File: config.mk
export PLATFORM = ihp-sg13g2
export DESIGN_NAME = turn_manager_flat
export DESIGN_NICKNAME = d
export VERILOG_FILES = /design/src/rtl/turn_manager_pkg.sv /design/src/rtl/turn_manager_if.sv /design/src/rtl/turn_manager_miss_tracker.sv /design/src/rtl/turn_manager.sv /design/src/flat_wrapper.sv
export SDC_FILE = /design/constraint.sdc
export NUM_CORES = 1
export LEC_CHECK = 0
export ABC_CLOCK_PERIOD_IN_PS = 1450
export BUFFER_PORTS_ARGS = -buffer_cell sg13g2_buf_2
export CAP_MARGIN = 20
export CELL_PAD_IN_SITES_DETAIL_PLACEMENT = 1
export CELL_PAD_IN_SITES_GLOBAL_PLACEMENT = 1
export CORE_UTILIZATION = 42
export CTS_CLUSTER_DIAMETER = 120
export CTS_CLUSTER_SIZE = 8
export DETAILED_ROUTE_END_ITERATION = 16
export PLACE_DENSITY_LB_ADDON = 0.08
export SLEW_MARGIN = 10
export SYNTH_ARGS = -nofsm -noshare
export SYNTH_HDL_FRONTEND = slang
export SYNTH_HIERARCHICAL = 1
export SYNTH_SLANG_ARGS = --single-unit
export TNS_END_PERCENT = 5
File: constraint.sdc
create_clock -name clk -period 1.45 [get_ports clk]
set_clock_uncertainty 0.15 [all_clocks]
set_input_delay 0.145 -clock clk [delete_from_list [all_inputs] [get_ports clk]]
set_output_delay 0.145 -clock clk [all_outputs]
set_load 0.05 [all_outputs]
File: src/rtl/turn_manager_pkg.sv
// Shared definitions for the paper-soccer turn sequencer.
//   state_t            : FSM state encoding (IDLE, ARM, RUN, DONE)
//   P0 / P1            : player identifiers
//   DEFAULT_MAX_MISSES : default consecutive-timeout forfeit limit
package turn_manager_pkg;

    typedef enum logic [1:0] {
        IDLE = 2'd0,
        ARM  = 2'd1,
        RUN  = 2'd2,
        DONE = 2'd3
    } state_t;

    localparam logic P0 = 1'b0;
    localparam logic P1 = 1'b1;

    localparam int DEFAULT_MAX_MISSES = 3;

endpackage

File: src/rtl/turn_manager_if.sv
// Signal bundle between the turn sequencer and its surroundings
// (board logic, move-timeout timer).
//   master : the environment side; drives game/move/timer-status inputs
//   slave  : the turn_manager side; drives timer control and game status
interface turn_manager_if #(
    parameter int MISS_W = 2
);
    logic              game_start;
    logic              first_player;
    logic              move_valid;
    logic              move_again;
    logic              game_over;
    logic              time_expire;
    logic              timer_start;
    logic              timer_rst;
    logic              current_player;
    logic              timeout_pulse;
    logic [MISS_W-1:0] miss_count0;
    logic [MISS_W-1:0] miss_count1;
    logic              forfeit;
    logic              loser;
    logic [7:0]        move_count;

    modport master (
        output game_start, first_player, move_valid, move_again,
               game_over, time_expire,
        input  timer_start, timer_rst, current_player, timeout_pulse,
               miss_count0, miss_count1, forfeit, loser, move_count
    );

    modport slave (
        input  game_start, first_player, move_valid, move_again,
               game_over, time_expire,
        output timer_start, timer_rst, current_player, timeout_pulse,
               miss_count0, miss_count1, forfeit, loser, move_count
    );

endinterface

File: src/rtl/turn_manager_miss_tracker.sv
// Per-player consecutive-timeout counters, saturating at MAX_MISSES.
//   clk, rst    : clock, synchronous active-high reset
//   clear_all   : clear both counters (new game)
//   clr         : clear the counter of clr_player (player moved)
//   inc         : increment the counter of inc_player (player timed out)
//   count0/1    : current counts
//   limit_hit   : the pending increment for inc_player would reach MAX_MISSES
module miss_tracker
    import turn_manager_pkg::*;
#(
    parameter int MAX_MISSES = DEFAULT_MAX_MISSES,
    parameter int MISS_W     = 2
) (
    input  logic              clk,
    input  logic              rst,
    input  logic              clear_all,
    input  logic              clr,
    input  logic              clr_player,
    input  logic              inc,
    input  logic              inc_player,
    output logic [MISS_W-1:0] count0,
    output logic [MISS_W-1:0] count1,
    output logic              limit_hit
);

    localparam logic [MISS_W-1:0] MAX_CNT = MISS_W'(MAX_MISSES);

    logic [MISS_W-1:0] inc0;
    logic [MISS_W-1:0] inc1;

    // Saturating increment values, so a count never wraps past the limit.
    always_comb begin
        inc0 = (count0 == MAX_CNT) ? count0 : count0 + 1'b1;
        inc1 = (count1 == MAX_CNT) ? count1 : count1 + 1'b1;
        limit_hit = ((inc_player == P1) ? inc1 : inc0) == MAX_CNT;
    end

    always_ff @(posedge clk) begin
        if (rst || clear_all) begin
            count0 <= '0;
            count1 <= '0;
        end else begin
            if (clr && clr_player == P0)
                count0 <= '0;
            else if (inc && inc_player == P0)
                count0 <= inc0;

            if (clr && clr_player == P1)
                count1 <= '0;
            else if (inc && inc_player == P1)
                count1 <= inc1;
        end
    end

endmodule

File: src/rtl/turn_manager.sv
// Turn sequencer for the paper-soccer game core. Controls the move-timeout
// timer, tracks whose turn it is, counts moves and consecutive timeouts and
// declares a forfeit when a player reaches the miss limit.
//   clk, rst : clock, synchronous active-high reset
//   bus      : turn_manager_if slave port (game/move inputs, timer_start,
//              timer_rst, current_player, timeout_pulse, miss counts,
//              forfeit, loser, move_count)
module turn_manager
    import turn_manager_pkg::*;
#(
    parameter int MAX_MISSES = DEFAULT_MAX_MISSES,
    parameter int MISS_W     = 2
) (
    input  logic           clk,
    input  logic           rst,
    turn_manager_if.slave  bus
);

    state_t     state, state_next;
    logic       player, player_next;
    logic [7:0] moves, moves_next;
    logic       forfeit_q, forfeit_next;
    logic       loser_q, loser_next;
    logic       pulse_q, pulse_next;

    logic       clear_all, clr, inc, limit_hit;

    miss_tracker #(
        .MAX_MISSES (MAX_MISSES),
        .MISS_W     (MISS_W)
    ) u_miss (
        .clk        (clk),
        .rst        (rst),
        .clear_all  (clear_all),
        .clr        (clr),
        .clr_player (player),
        .inc        (inc),
        .inc_player (player),
        .count0     (bus.miss_count0),
        .count1     (bus.miss_count1),
        .limit_hit  (limit_hit)
    );

    always_ff @(posedge clk) begin
        if (rst) begin
            state     <= IDLE;
            player    <= P0;
            moves     <= '0;
            forfeit_q <= 1'b0;
            loser_q   <= P0;
            pulse_q   <= 1'b0;
        end else begin
            state     <= state_next;
            player    <= player_next;
            moves     <= moves_next;
            forfeit_q <= forfeit_next;
            loser_q   <= loser_next;
            pulse_q   <= pulse_next;
        end
    end

    always_comb begin
        state_next   = state;
        player_next  = player;
        moves_next   = moves;
        forfeit_next = forfeit_q;
        loser_next   = loser_q;
        pulse_next   = 1'b0;
        clear_all    = 1'b0;
        clr          = 1'b0;
        inc          = 1'b0;

        unique case (state)
            IDLE, DONE: begin
                if (bus.game_start) begin
                    player_next  = bus.first_player;
                    moves_next   = '0;
                    forfeit_next = 1'b0;
                    loser_next   = P0;
                    clear_all    = 1'b1;
                    state_next   = ARM;
                end
            end
            ARM: begin
                state_next = bus.game_over ? DONE : RUN;
            end
            RUN: begin
                // game_over beats a move, and a move beats a timeout.
                if (bus.game_over) begin
                    state_next = DONE;
                end else if (bus.move_valid) begin
                    clr        = 1'b1;
                    moves_next = moves + 8'd1;
                    if (!bus.move_again)
                        player_next = ~player;
                    state_next = ARM;
                end else if (bus.time_expire) begin
                    inc        = 1'b1;
                    pulse_next = 1'b1;
                    if (limit_hit) begin
                        forfeit_next = 1'b1;
                        loser_next   = player;
                        state_next   = DONE;
                    end else begin
                        player_next = ~player;
                        state_next  = ARM;
                    end
                end
            end
            default: state_next = IDLE;
        endcase
    end

    assign bus.timer_rst      = (state != RUN);
    assign bus.timer_start    = (state == RUN);
    assign bus.current_player = player;
    assign bus.timeout_pulse  = pulse_q;
    assign bus.forfeit        = forfeit_q;
    assign bus.loser          = loser_q;
    assign bus.move_count     = moves;

endmodule
File: src/flat_wrapper.sv
// flat-port wrapper written by rule: the top's interface ports become plain ports
module turn_manager_flat import turn_manager_pkg::*;
#(
    parameter int MAX_MISSES = DEFAULT_MAX_MISSES,
    parameter int MISS_W     = 2
)
  (clk, rst, bus_game_start, bus_first_player, bus_move_valid, bus_move_again, bus_game_over, bus_time_expire, bus_timer_start, bus_timer_rst, bus_current_player, bus_timeout_pulse, bus_miss_count0, bus_miss_count1, bus_forfeit, bus_loser, bus_move_count);
  turn_manager_if #(.MISS_W(MISS_W)) bus_i ();
  input  logic clk;
  input  logic rst;
  input wire logic [$bits(bus_i.game_start)-1:0] bus_game_start;
  input wire logic [$bits(bus_i.first_player)-1:0] bus_first_player;
  input wire logic [$bits(bus_i.move_valid)-1:0] bus_move_valid;
  input wire logic [$bits(bus_i.move_again)-1:0] bus_move_again;
  input wire logic [$bits(bus_i.game_over)-1:0] bus_game_over;
  input wire logic [$bits(bus_i.time_expire)-1:0] bus_time_expire;
  output wire logic [$bits(bus_i.timer_start)-1:0] bus_timer_start;
  output wire logic [$bits(bus_i.timer_rst)-1:0] bus_timer_rst;
  output wire logic [$bits(bus_i.current_player)-1:0] bus_current_player;
  output wire logic [$bits(bus_i.timeout_pulse)-1:0] bus_timeout_pulse;
  output wire logic [$bits(bus_i.miss_count0)-1:0] bus_miss_count0;
  output wire logic [$bits(bus_i.miss_count1)-1:0] bus_miss_count1;
  output wire logic [$bits(bus_i.forfeit)-1:0] bus_forfeit;
  output wire logic [$bits(bus_i.loser)-1:0] bus_loser;
  output wire logic [$bits(bus_i.move_count)-1:0] bus_move_count;
  assign bus_i.game_start = bus_game_start;
  assign bus_i.first_player = bus_first_player;
  assign bus_i.move_valid = bus_move_valid;
  assign bus_i.move_again = bus_move_again;
  assign bus_i.game_over = bus_game_over;
  assign bus_i.time_expire = bus_time_expire;
  assign bus_timer_start = bus_i.timer_start;
  assign bus_timer_rst = bus_i.timer_rst;
  assign bus_current_player = bus_i.current_player;
  assign bus_timeout_pulse = bus_i.timeout_pulse;
  assign bus_miss_count0 = bus_i.miss_count0;
  assign bus_miss_count1 = bus_i.miss_count1;
  assign bus_forfeit = bus_i.forfeit;
  assign bus_loser = bus_i.loser;
  assign bus_move_count = bus_i.move_count;
  turn_manager #(.MAX_MISSES(MAX_MISSES), .MISS_W(MISS_W)) u_core (.clk(clk), .rst(rst), .bus(bus_i));
endmodule
==> impl_metrics.env, run 1 <==
export IMPL_outcome="finished clean"
export IMPL_hold_class="primary input to flop"
export IMPL_whs_ns=0.03511
export IMPL_seq_power_share_pct=70.1
export IMPL_dp_cells=158
export IMPL_p_sw_w=0.0001887
export IMPL_grt_overflow_total=0
export IMPL_worst_pin_slew_ns=0.2740
export IMPL_finalNetCount=174
export IMPL_rsz0062_at_grt="no"
export IMPL_cts_inserted_buffers=5
export IMPL_start_util_pct=44.16
export IMPL_hpwl_mm=2.945
export IMPL_critical_path_class="flop to flop"
export IMPL_routed_via_density=5.331
export IMPL_fin_crit_ns=1.310
export IMPL_grt_pass1_wl_mm=6.105
export IMPL_portBuffers=25
export IMPL_synth_top_area_share_pct=46.91
export IMPL_reg2reg_from="u_core/state[0]"
export IMPL_clkLatencyLatePin_ns=0.19
export IMPL_cts_tree="built"
export IMPL_die_h_um=101.9
export IMPL_synth_top_cells_by_area="dfrbpq_1 (47%), a21oi_1 (5.8%), o21ai_1 (5.8%)"
export IMPL_track_usage_pct=5.311
export IMPL_area_growth_pct=20.85
export IMPL_critPathRequiredTime_ns=1.37
export IMPL_cellInternalPower_w=0.0007895
export IMPL_slew_viol_final=0
export IMPL_reg2reg_depth=5
export IMPL_grt_max_degree=8
export IMPL_cts_resized=0
export IMPL_min_from="bus_first_player"
export IMPL_combPwrFrac_pct=10.7
export IMPL_rows=17
export IMPL_fin_crit_sh_pct=90.32
export IMPL_finalPower_w=0.0009784
export IMPL_syn_inst=115
export IMPL_arrival_ns=1.23
export IMPL_wl_metal3_mm=1.425
export IMPL_cts_buffer_depth=2
export IMPL_ys_types=30
export IMPL_wirelength_mm=3.631
export IMPL_synth_seq_area_share_pct=46.91
export IMPL_leakagePower_nw=114.9
export IMPL_cp_max_fo=6
export IMPL_initialDrtViolationCount=23
export IMPL_hold_viol=0
export IMPL_drive_above_1_share_pct=22.89
export IMPL_yosys_area_top_type="dfrbpq_1"
export IMPL_ys_flop_type="dfrbpq_1"
export IMPL_instances_no_fill=166
export IMPL_dr_pass1_iters=4
export IMPL_postRouteAntennaNets=0
export IMPL_avgSynthCellArea_um2=16.35
export IMPL_swShare_pct=19.29
export IMPL_wl_metal2_mm=2.182
export IMPL_gp_congestion=0.4644
export IMPL_antenna_cells=0
export IMPL_ir_drop_v=0.002535
export IMPL_critPathSlowestCell="dfrbpq_1"
export IMPL_io_pin_count=26
export IMPL_taps=0
export IMPL_htreeDepth=2
export IMPL_maxCapViolations=0
export IMPL_endpoint_kind="flop"
export IMPL_die_area_um2=10380
export IMPL_start_kind="flop"
export IMPL_setup_viol=0
export IMPL_wl_per_cell_um=21.87
export IMPL_vias=885
export IMPL_cts_setup_buffers=0
export IMPL_cts_sinks=18
export IMPL_root_buffer="buf_2"
export IMPL_synth_warnings=5
export IMPL_cp_startpoint="u_core/state[0]"
export IMPL_synth_seq_cells=18
export IMPL_antenna_found_initial=0
export IMPL_drv_fanout=0
export IMPL_die_x_um=101.9
export IMPL_core_area_um2=4257
export IMPL_clkPwrFrac_pct=19.2
export IMPL_syn_cell_area_um2=1880
export IMPL_powerDensity_nw_per_um2=430.7
export IMPL_drcViolationCount=0
export IMPL_slew_headroom_pct=89.07
export IMPL_grt_pass1_vias=969
export IMPL_crit_chain="nand2b_2 > nor4_2 > nor2b_2 > mux2_1 > nor2b_1"
export IMPL_max_freq_ghz=0.7636
export IMPL_fin_tns_setup_ns=0
export IMPL_min_path_cells=3
export IMPL_slowest_delay_ns=0.23
export IMPL_wl_metal4_um=23
export IMPL_cts_clk_slew_worst_paths_ns=0.06
-- cell usage in the layout, fill, tap and decap left out --
cell / netlist / final
a22oi_1: 1 / 1
nor2_1: 8 / 8
inv_1: 11 / 13
nor3_1: 3 / 3
mux2_2: 1 / 1
buf_2: 0 / 30
and4_1: 1 / 1
xnor2_1: 4 / 4
a21oi_2: 1 / 1
a21o_1: 2 / 2
dfrbpq_1: 18 / 18
nor2b_2: 2 / 2
tiehi: 2 / 18
or3_1: 1 / 1
o21ai_1: 12 / 12
nor4_1: 2 / 2
nand3b_1: 3 / 3
nor2b_1: 1 / 1
nor4_2: 1 / 1
nand2b_1: 3 / 3
buf_1: 1 / 4
a21oi_1: 12 / 12
mux2_1: 4 / 4
nand4_1: 2 / 2
nand3_1: 2 / 2
dlygate4sd3_1: 0 / 1
or3_2: 1 / 1
nand2b_2: 2 / 2
nand2_1: 5 / 5
and2_1: 7 / 7
and3_1: 1 / 1
-- worst paths after layout --
path	endpoint	slack [ns]
max	u_core/u_miss/count0[0]	0.14
min	u_core/bus.current_player	0.04
max reg2reg	u_core/u_miss/count0[0]	0.14
min reg2reg	u_core/bus.loser	0.17
-- metrics by stage --
step | worst slack [ns] | cell area [um2] | utilization [%]
after CTS | 0.1369 | 2272 | 53.37
after detailed placement | 0.1604 | 2199 | 51.66
final | 0.1404 | 2272 | 53.37
after global placement | 0.2023 | 2199 | 51.66
after floorplan | 0.06705 | 1996 | -
after global routing | 0.04688 | 2272 | 53.37
-- Yosys cell counts (2+ instances only) --
| master | n |
|---|---|
| a21o_1 | 2 |
| and2_1 | 7 |
| nand2b_1 | 3 |
| tiehi | 2 |
| nor2_1 | 8 |
| nor2b_2 | 2 |
| nor3_1 | 3 |
| xnor2_1 | 4 |
| o21ai_1 | 12 |
| nand4_1 | 2 |
| mux2_1 | 4 |
| nand2b_2 | 2 |
| nand3_1 | 2 |
| inv_1 | 11 |
| nand3b_1 | 3 |
| dfrbpq_1 | 18 |
| nand2_1 | 5 |
| a21oi_1 | 12 |
| nor4_1 | 2 |
-- critical path: cells and delay by family, from the launching register on --
kind	cells	cell delay [ns]
and+or+nand+nor	4	0.64
muxes	1	0.17
DFF	1	0.23
-- cell families after synthesis --
| logic type | Yosys count | share of synthesized area (%) |
|---|---|---|
| flip-flops | 18 | 46.91 |
| AO/OA/AOI/OAI | 28 | 14.28 |
| multiplexers | 5 | 4.923 |
| XOR/XNOR | 4 | 3.089 |
| other | 2 | 0.7722 |
| AND/OR/NAND/NOR | 45 | 24.04 |
| buffers and inverters | 13 | 5.985 |
-- final cells by class --
type / count / area [um2]
clock buffer: 5 / 45.36
sequential: 18 / 881.8
tie: 18 / 130.6
clock inverter: 2 / 10.89
multi-input combinational: 82 / 870.9
inverter: 11 / 59.88
fill: 320 / 1985
timing repair buffer: 30 / 272.2
-- what timing repair did --
item / CTS / global route
setup endpoints to repair: 0 / 0
hold buffers: 1 / 0
endpoints found under the hold margin: 3 / 0
-- per-layer routing --
layer | vias to the layer above | GRT usage (%) | part of all wire (%)
Metal5 | - | 0 | 0
Metal4 | 0 | 0 | 0.63
Metal3 | 7 | 7.331 | 39
Metal2 | 389 | 14.99 | 60
Metal1 | 489 | - | -
-- flip-flops by register name, indices dropped and copies added, names as in the netlist --
signal and cells:
u_core/bus.move_count 8, u_core/state 2, u_core/u_miss/count0 2, u_core/u_miss/count1 2, u_core/bus.current_player 1, u_core/bus.forfeit 1, u_core/bus.loser 1, u_core/bus.timeout_pulse 1
-- power by group through the flow --
stage | sequential (W) | combinational, W | clock (W)
2_1_floorplan | 0.000704 | 0.0000715 | 0
3_3_place_gp | 0.000697 | 0.000101 | 0
3_5_place_dp | 0.000697 | 0.000102 | 0
4_1_cts | 0.000685 | 0.000104 | 0.000194
5_1_grt | 0.000685 | 0.000117 | 0.000218
6_report | 0.000686 | 0.000105 | 0.000188
No activity file was read; power rests on OpenSTA's default activity.
==> inputs of run 2 (changes only) <==
--- a/config.mk
+++ b/config.mk
@@ -15,6 +15,7 @@
 export CTS_CLUSTER_SIZE = 8
 export DETAILED_ROUTE_END_ITERATION = 16
 export PLACE_DENSITY_LB_ADDON = 0.08
+export SETUP_SLACK_MARGIN = 0.5
 export SLEW_MARGIN = 10
 export SYNTH_ARGS = -nofsm -noshare
 export SYNTH_HDL_FRONTEND = slang
==> run 2 against run 1 <==
  * Sequential power hardly changed
  * Clock power is essentially flat
  * Cell count grew 4.8%
  * Fmax increased by 9.1%
  * Die area unchanged
  * Critical path type unchanged
  * Highest routed layer unchanged
==> impl_metrics.env, run 2 (synthesized netlist as in run 1, its figures left out) <==
export IMPL_worst_pin_slew_ns=0.1877
export IMPL_busiest_layer="Metal2"
export IMPL_vias=939
export IMPL_cts_inserted_buffers=5
export IMPL_arrival_ns=1.13
export IMPL_final_common_cell="buf_2"
export IMPL_fin_ws_ns=0.2494
export IMPL_io_pin_count=26
export IMPL_reg2reg_depth=6
export IMPL_hpwl_mm=2.932
export IMPL_powerDensity_nw_per_um2=419.1
export IMPL_grt_pass1_vias=975
export IMPL_fin_tns_setup_ns=0
export IMPL_grt_pass1_wl_mm=6.278
export IMPL_finalNetCount=182
export IMPL_htreeDepth=2
export IMPL_clkLatencyLatePin_ns=0.20
export IMPL_drv_fanout=0
export IMPL_grt_overflow_total=0
export IMPL_reg2reg_from="u_core/bus.current_player"
export IMPL_cts_sinks=18
export IMPL_slew_viol_final=0
export IMPL_taps=0
export IMPL_wl_per_cell_um=22.37
export IMPL_start_kind="flop"
export IMPL_leakagePower_nw=109.4
export IMPL_gp_congestion=0.4644
export IMPL_cp_startpoint="u_core/bus.current_player"
export IMPL_dp_slack_ns=0.1683
export IMPL_reg2reg_to="u_core/bus.current_player"
export IMPL_setup_viol=0
export IMPL_crit_end="u_core/bus.current_player"
export IMPL_cts_buffer_depth=2
export IMPL_routed_via_density=5.397
export IMPL_die_area_um2=10380
export IMPL_critPathRequiredTime_ns=1.38
export IMPL_hold_viol=0
export IMPL_wirelength_mm=3.893
export IMPL_postRouteAntennaNets=0
export IMPL_reg2reg_slack_ns=0.25
export IMPL_final_cell_mix="buf_2 (33), tiehi (18), dfrbpq_1 (15)"
export IMPL_portBuffers=25
export IMPL_maxCapViolations=0
export IMPL_area_growth_pct=26.74
export IMPL_slew_headroom_pct=92.51
export IMPL_max_freq_ghz=0.8329
export IMPL_outcome="finished clean"
export IMPL_cp_max_fo=2
export IMPL_rsz0062_at_grt="yes"
export IMPL_critical_path_class="flop to flop"
export IMPL_cts_clk_slew_worst_paths_ns=0.06
export IMPL_initialDrtViolationCount=39
export IMPL_grt_util_metal3_pct=7.674
export IMPL_use_metal2_pct=15.64
export IMPL_rows=17
export IMPL_grt_max_degree=8
export IMPL_root_buffer="buf_2"
export IMPL_ir_drop_v=0.003091
export IMPL_dr_pass1_iters=4
export IMPL_drive_above_1_share_pct=28.74
export IMPL_cts_tree="built"
export IMPL_fin_crit_sh_pct=82.80
export IMPL_antenna_found_initial=0
export IMPL_core_area_um2=4257
export IMPL_largest_reg_flops=8
export IMPL_track_usage_pct=5.549
export IMPL_die_x_um=101.9
export IMPL_hold_class="primary input to flop"
export IMPL_start_util_pct=44.16
export IMPL_die_h_um=101.9
export IMPL_antenna_cells=0
export IMPL_use_metal4_pct=0
export IMPL_drcViolationCount=0
export IMPL_endpoint_kind="flop"
export IMPL_fin_crit_ns=1.201
export IMPL_finalPower_w=0.0009984
[run 2: cell types whose count changed in the layout (fill, tap and decap cells not counted), moves of 3 or more]
cell | previous run | this run
buf_1 | 4 | 8
buf_2 | 30 | 33
dfrbpq_1 | 18 | 15
dfrbpq_2 | 0 | 3
[run 2: worst max-delay path, stage by stage, from the launching register on]
cell and delay (ns):
dfrbpq_2 0.21, mux2_1 0.18, nand2b_1 0.11, mux2_1 0.15, or3_2 0.17, nand3b_1 0.05, a21oi_1 0.07
[run 2: layout make-up]
type | instances | area [um2]
Clock buffer | 5 | 45.36
Inverter | 11 | 59.88
Tie cell | 18 | 130.6
Clock inverter | 2 | 10.89
Multi-Input combinational cell | 82 | 896.3
Fill cell | 312 | 1874
Sequential cell | 18 | 887.2
Timing Repair Buffer | 38 | 352.0
[run 2: repair_timing]
action / 4_1_cts / 5_1_grt
setup buffers: 5 / 3
cloned: 0 / 0
endpoints found under the setup margin: 21 / 24
pin swaps: 1 / 2
endpoints found under the hold margin: 3 / 0
hold buffers: 1 / 0
gates resized for setup: 8 / 4
[run 2: power by group]
| group | internal (W) | switching [W] |
|---|---|---|
| Clock | 0.0000728 | 0.000118 |
| Combinational | 0.0000482 | 0.0000734 |
| Sequential | 0.000680 | 0.00000575 |
[run 2: per-layer routing]
metal	vias up	wire length, um
Metal1	504	-
Metal2	420	2307
Metal3	15	1537
Metal4	0	48
Metal5	-	0
[run 2: stage by stage]
step                      instances  hold slack, ns  utilization (%)  instance area [um2]
final                           174         0.02844            55.97                 2382
after global routing            174         0.01204            55.97                 2382
after CTS                       171         0.01894            54.90                 2337
after detailed placement        158          0.1579            51.66                 2199
after global placement          158          0.1466            51.66                 2199
after floorplan                 131         0.04772                -                 1996
[run 2: worst min-delay path by stage]
stage,startpoint,end,cells after the start
after floorplan,rst,u_core/bus.current_player,1
after global placement,u_core/bus.loser,u_core/bus.loser,2
after detailed placement,u_core/bus.loser,u_core/bus.loser,2
after CTS,bus_first_player,u_core/bus.current_player,3
after global routing,bus_first_player,u_core/bus.current_player,3
final,bus_first_player,u_core/bus.current_player,3
==> inputs of run 3 (changes only) <==
--- a/config.mk
+++ b/config.mk
@@ -5,7 +5,7 @@
 export SDC_FILE = /design/constraint.sdc
 export NUM_CORES = 1
 export LEC_CHECK = 0
-export ABC_CLOCK_PERIOD_IN_PS = 1450
+export ABC_CLOCK_PERIOD_IN_PS = 1120
 export BUFFER_PORTS_ARGS = -buffer_cell sg13g2_buf_2
 export CAP_MARGIN = 20
 export CELL_PAD_IN_SITES_DETAIL_PLACEMENT = 1
==> constraint.sdc (replaced) <==
create_clock -name clk -period 1.12 [get_ports clk]
set_clock_uncertainty 0.15 [all_clocks]
set_input_delay 0.112 -clock clk [delete_from_list [all_inputs] [get_ports clk]]
set_output_delay 0.112 -clock clk [all_outputs]
set_load 0.05 [all_outputs]
==> run 3 against run 2 <==
  * The flow now finishes with violations (negative hold slack, negative setup slack)
  * Sequential share of layout area fell by 3.4 points
  * Via count rose by 2.3%
  * Worst hold slack got worse by 0.088 ns
  * Register-to-register slack got worse by 0.31 ns
  * Highest routed layer is now Metal5
  * Worst setup slack got worse by 0.31 ns
  * Largest power group unchanged
  * Non-clock buffer count rose by 12
  * Sequential power rose by 29%
  * Count of clock-buffer cells in the layout did not move
  * Power rose by 29%
  * Utilization rose by 6.0 points
  * First-iteration DRC count rose by 54%
==> impl_metrics.env, run 3 (synthesized netlist as in run 1, its figures left out) <==
export IMPL_die_area_um2=10380
export IMPL_path_depth=6
export IMPL_critical_path_class="flop to flop"
export IMPL_cp_startpoint="u_core/bus.current_player"
export IMPL_fin_ws_ns=-0.06179
export IMPL_endpoint_kind="flop"
export IMPL_clkPwrFrac_pct=18.3
export IMPL_p_sw_w=0.0002494
export IMPL_max_freq_ghz=0.8462
export IMPL_crit_end="u_core/bus.current_player"
export IMPL_area_growth_pct=40.35
export IMPL_fin_crit_ns=1.182
export IMPL_start_util_pct=44.16
export IMPL_grt_overflow_total=0
export IMPL_seq_power_share_pct=68.5
export IMPL_cts_tree="built"
export IMPL_taps=0
export IMPL_maxCapViolations=0
export IMPL_setup_viol=8
export IMPL_arrival_ns=1.11
export IMPL_final_common_cell="buf_2"
export IMPL_gp_congestion=0.4603
export IMPL_swShare_pct=19.31
export IMPL_htreeDepth=2
export IMPL_wirelength_mm=4.090
export IMPL_vias=961
export IMPL_final_cell_mix="buf_2 (23), buf_1 (19), tiehi (18)"
export IMPL_ir_drop_v=0.004835
export IMPL_drcViolationCount=0
export IMPL_grt_pass1_wl_mm=6.652
export IMPL_slew_headroom_pct=91.65
export IMPL_drv_fanout=0
export IMPL_combPwrFrac_pct=13.1
export IMPL_nFillCells=292
export IMPL_powerDensity_nw_per_um2=489.6
export IMPL_routed_via_density=5.167
export IMPL_finalNetCount=194
export IMPL_die_h_um=101.9
export IMPL_cts_buffer_depth=2
export IMPL_postRouteAntennaNets=0
export IMPL_root_buffer="buf_2"
export IMPL_cellInternalPower_w=0.001042
export IMPL_leakagePower_nw=100.1
export IMPL_io_pin_count=26
export IMPL_dr_pass1_iters=4
export IMPL_worst_pin_slew_ns=0.2093
export IMPL_start_kind="flop"
export IMPL_slew_viol_final=0
export IMPL_final_util_pct=61.98
export IMPL_drive_above_1_share_pct=29.03
export IMPL_multi_input_area_um2=894.5
export IMPL_failed_checks="negative hold slack, negative setup slack"
export IMPL_core_area_um2=4257
export IMPL_clkLatencyLatePin_ns=0.19
export IMPL_cts_inserted_buffers=5
export IMPL_antenna_cells=0
export IMPL_cts_sinks=18
export IMPL_grt_pass1_vias=1062
export IMPL_critPathSlowestCell="dfrbpq_2"
export IMPL_grt_max_degree=8
export IMPL_hpwl_mm=3.320
export IMPL_crit_buf_inv=0
export IMPL_hold_viol=3
export IMPL_track_usage_pct=5.886
export IMPL_antenna_found_initial=0
export IMPL_finalPower_w=0.001292
export IMPL_cp_max_fo=2
export IMPL_min_path_cells=2
export IMPL_slowest_delay_ns=0.20
export IMPL_wl_per_cell_um=21.99
export IMPL_ff_latch_area_um2=892.7
export IMPL_reg2reg_from="u_core/bus.current_player"
export IMPL_reg2reg_to="u_core/bus.current_player"
export IMPL_critPathMostFrequentCell="mux2_1"
export IMPL_largest_reg_flops=8
export IMPL_reg2reg_depth=6
export IMPL_critPathRequiredTime_ns=1.05
export IMPL_rsz0062_at_grt="yes"
export IMPL_rows=17
export IMPL_hold_class="primary input to flop"
export IMPL_initialDrtViolationCount=60
export IMPL_fin_crit_sh_pct=105.5
export IMPL_crit_chain="mux2_1 > nand2b_1 > mux2_1 > or3_2 > nand3b_1 > a21oi_1"
export IMPL_reg2reg_slack_ns=-0.06
export IMPL_die_x_um=101.9
export IMPL_portBuffers=25
export IMPL_outcome="complete, but fails checks"
export IMPL_cts_clk_slew_worst_paths_ns=0.06
export IMPL_crit_family="multiplexers"
export IMPL_whs_ns=-0.05926
run 3: cell types whose count changed in the layout (fill, tap and decap cells not counted), sizes merged:
cell / delta
buf: +13
dlygate4sd3: -1
run 3: worst register-to-register path, stage by stage, from the launching register on:
cell and delay (ns):
dfrbpq_2 0.20, mux2_1 0.17, nand2b_1 0.11, mux2_1 0.16, or3_2 0.17, nand3b_1 0.05, a21oi_1 0.06
run 3: through the flow:
step                      hold slack [ns]  setup slack (ns)   TNS (ns)  instance area, um2  instances
after CTS                        -0.07005          -0.07199    -0.4130                2429        185
after global placement             0.1431         -0.005919  -0.005919                2341        177
after floorplan                   0.01472           -0.2630     -1.508                1996        131
final                            -0.05926          -0.06179    -0.3423                2638        186
after detailed placement           0.1459          -0.07543    -0.2998                2341        177
after global routing             -0.07780           -0.1322     -1.405                2638        186
run 3: worst min path at each step:
stage | start | end | slack (ns)
after floorplan | rst | u_core/bus.current_player | 0.01
final | rst | u_core/bus.current_player | -0.06
after detailed placement | u_core/bus.loser | u_core/bus.loser | 0.15
after global placement | u_core/u_miss/count1[0] | u_core/u_miss/count1[0] | 0.14
after global routing | rst | u_core/bus.current_player | -0.08
after CTS | rst | u_core/bus.current_player | -0.07
run 3: repair_timing:
item / in CTS / in global routing
endpoints found under the hold margin: 3 / 3
gates resized for setup: 5 / 31
pin swaps: 5 / 1
setup buffers: 1 / 1
setup endpoints to repair: 36 / 36
run 3: per-layer routing:
metal | global-route usage (%) | wire length (um)
Metal5 | 0 | 7
Metal3 | 8.496 | 1577
Metal2 | 16.11 | 2474
Metal4 | 0 | 30
run 3: cell type report:
| type | instances | area share [%] |
|---|---|---|
| Clock inverter | 2 | 0.4127 |
| Multi-Input combinational cell | 82 | 33.91 |
| Tie cell | 18 | 4.952 |
| Sequential cell | 18 | 33.84 |
| Inverter | 11 | 2.338 |
| Timing Repair Buffer | 50 | 22.83 |
| Clock buffer | 5 | 1.719 |
run 3: power by group through the flow:
stage	combinational (W)	clock (W)	sequential, W
final	0.000170	0.000237	0.000885
after global routing	0.000189	0.000277	0.000884
after CTS	0.000162	0.000251	0.000882
after detailed placement	0.000156	0	0.000898
after global placement	0.000150	0	0.000897
after floorplan	0.0000926	0	0.000912
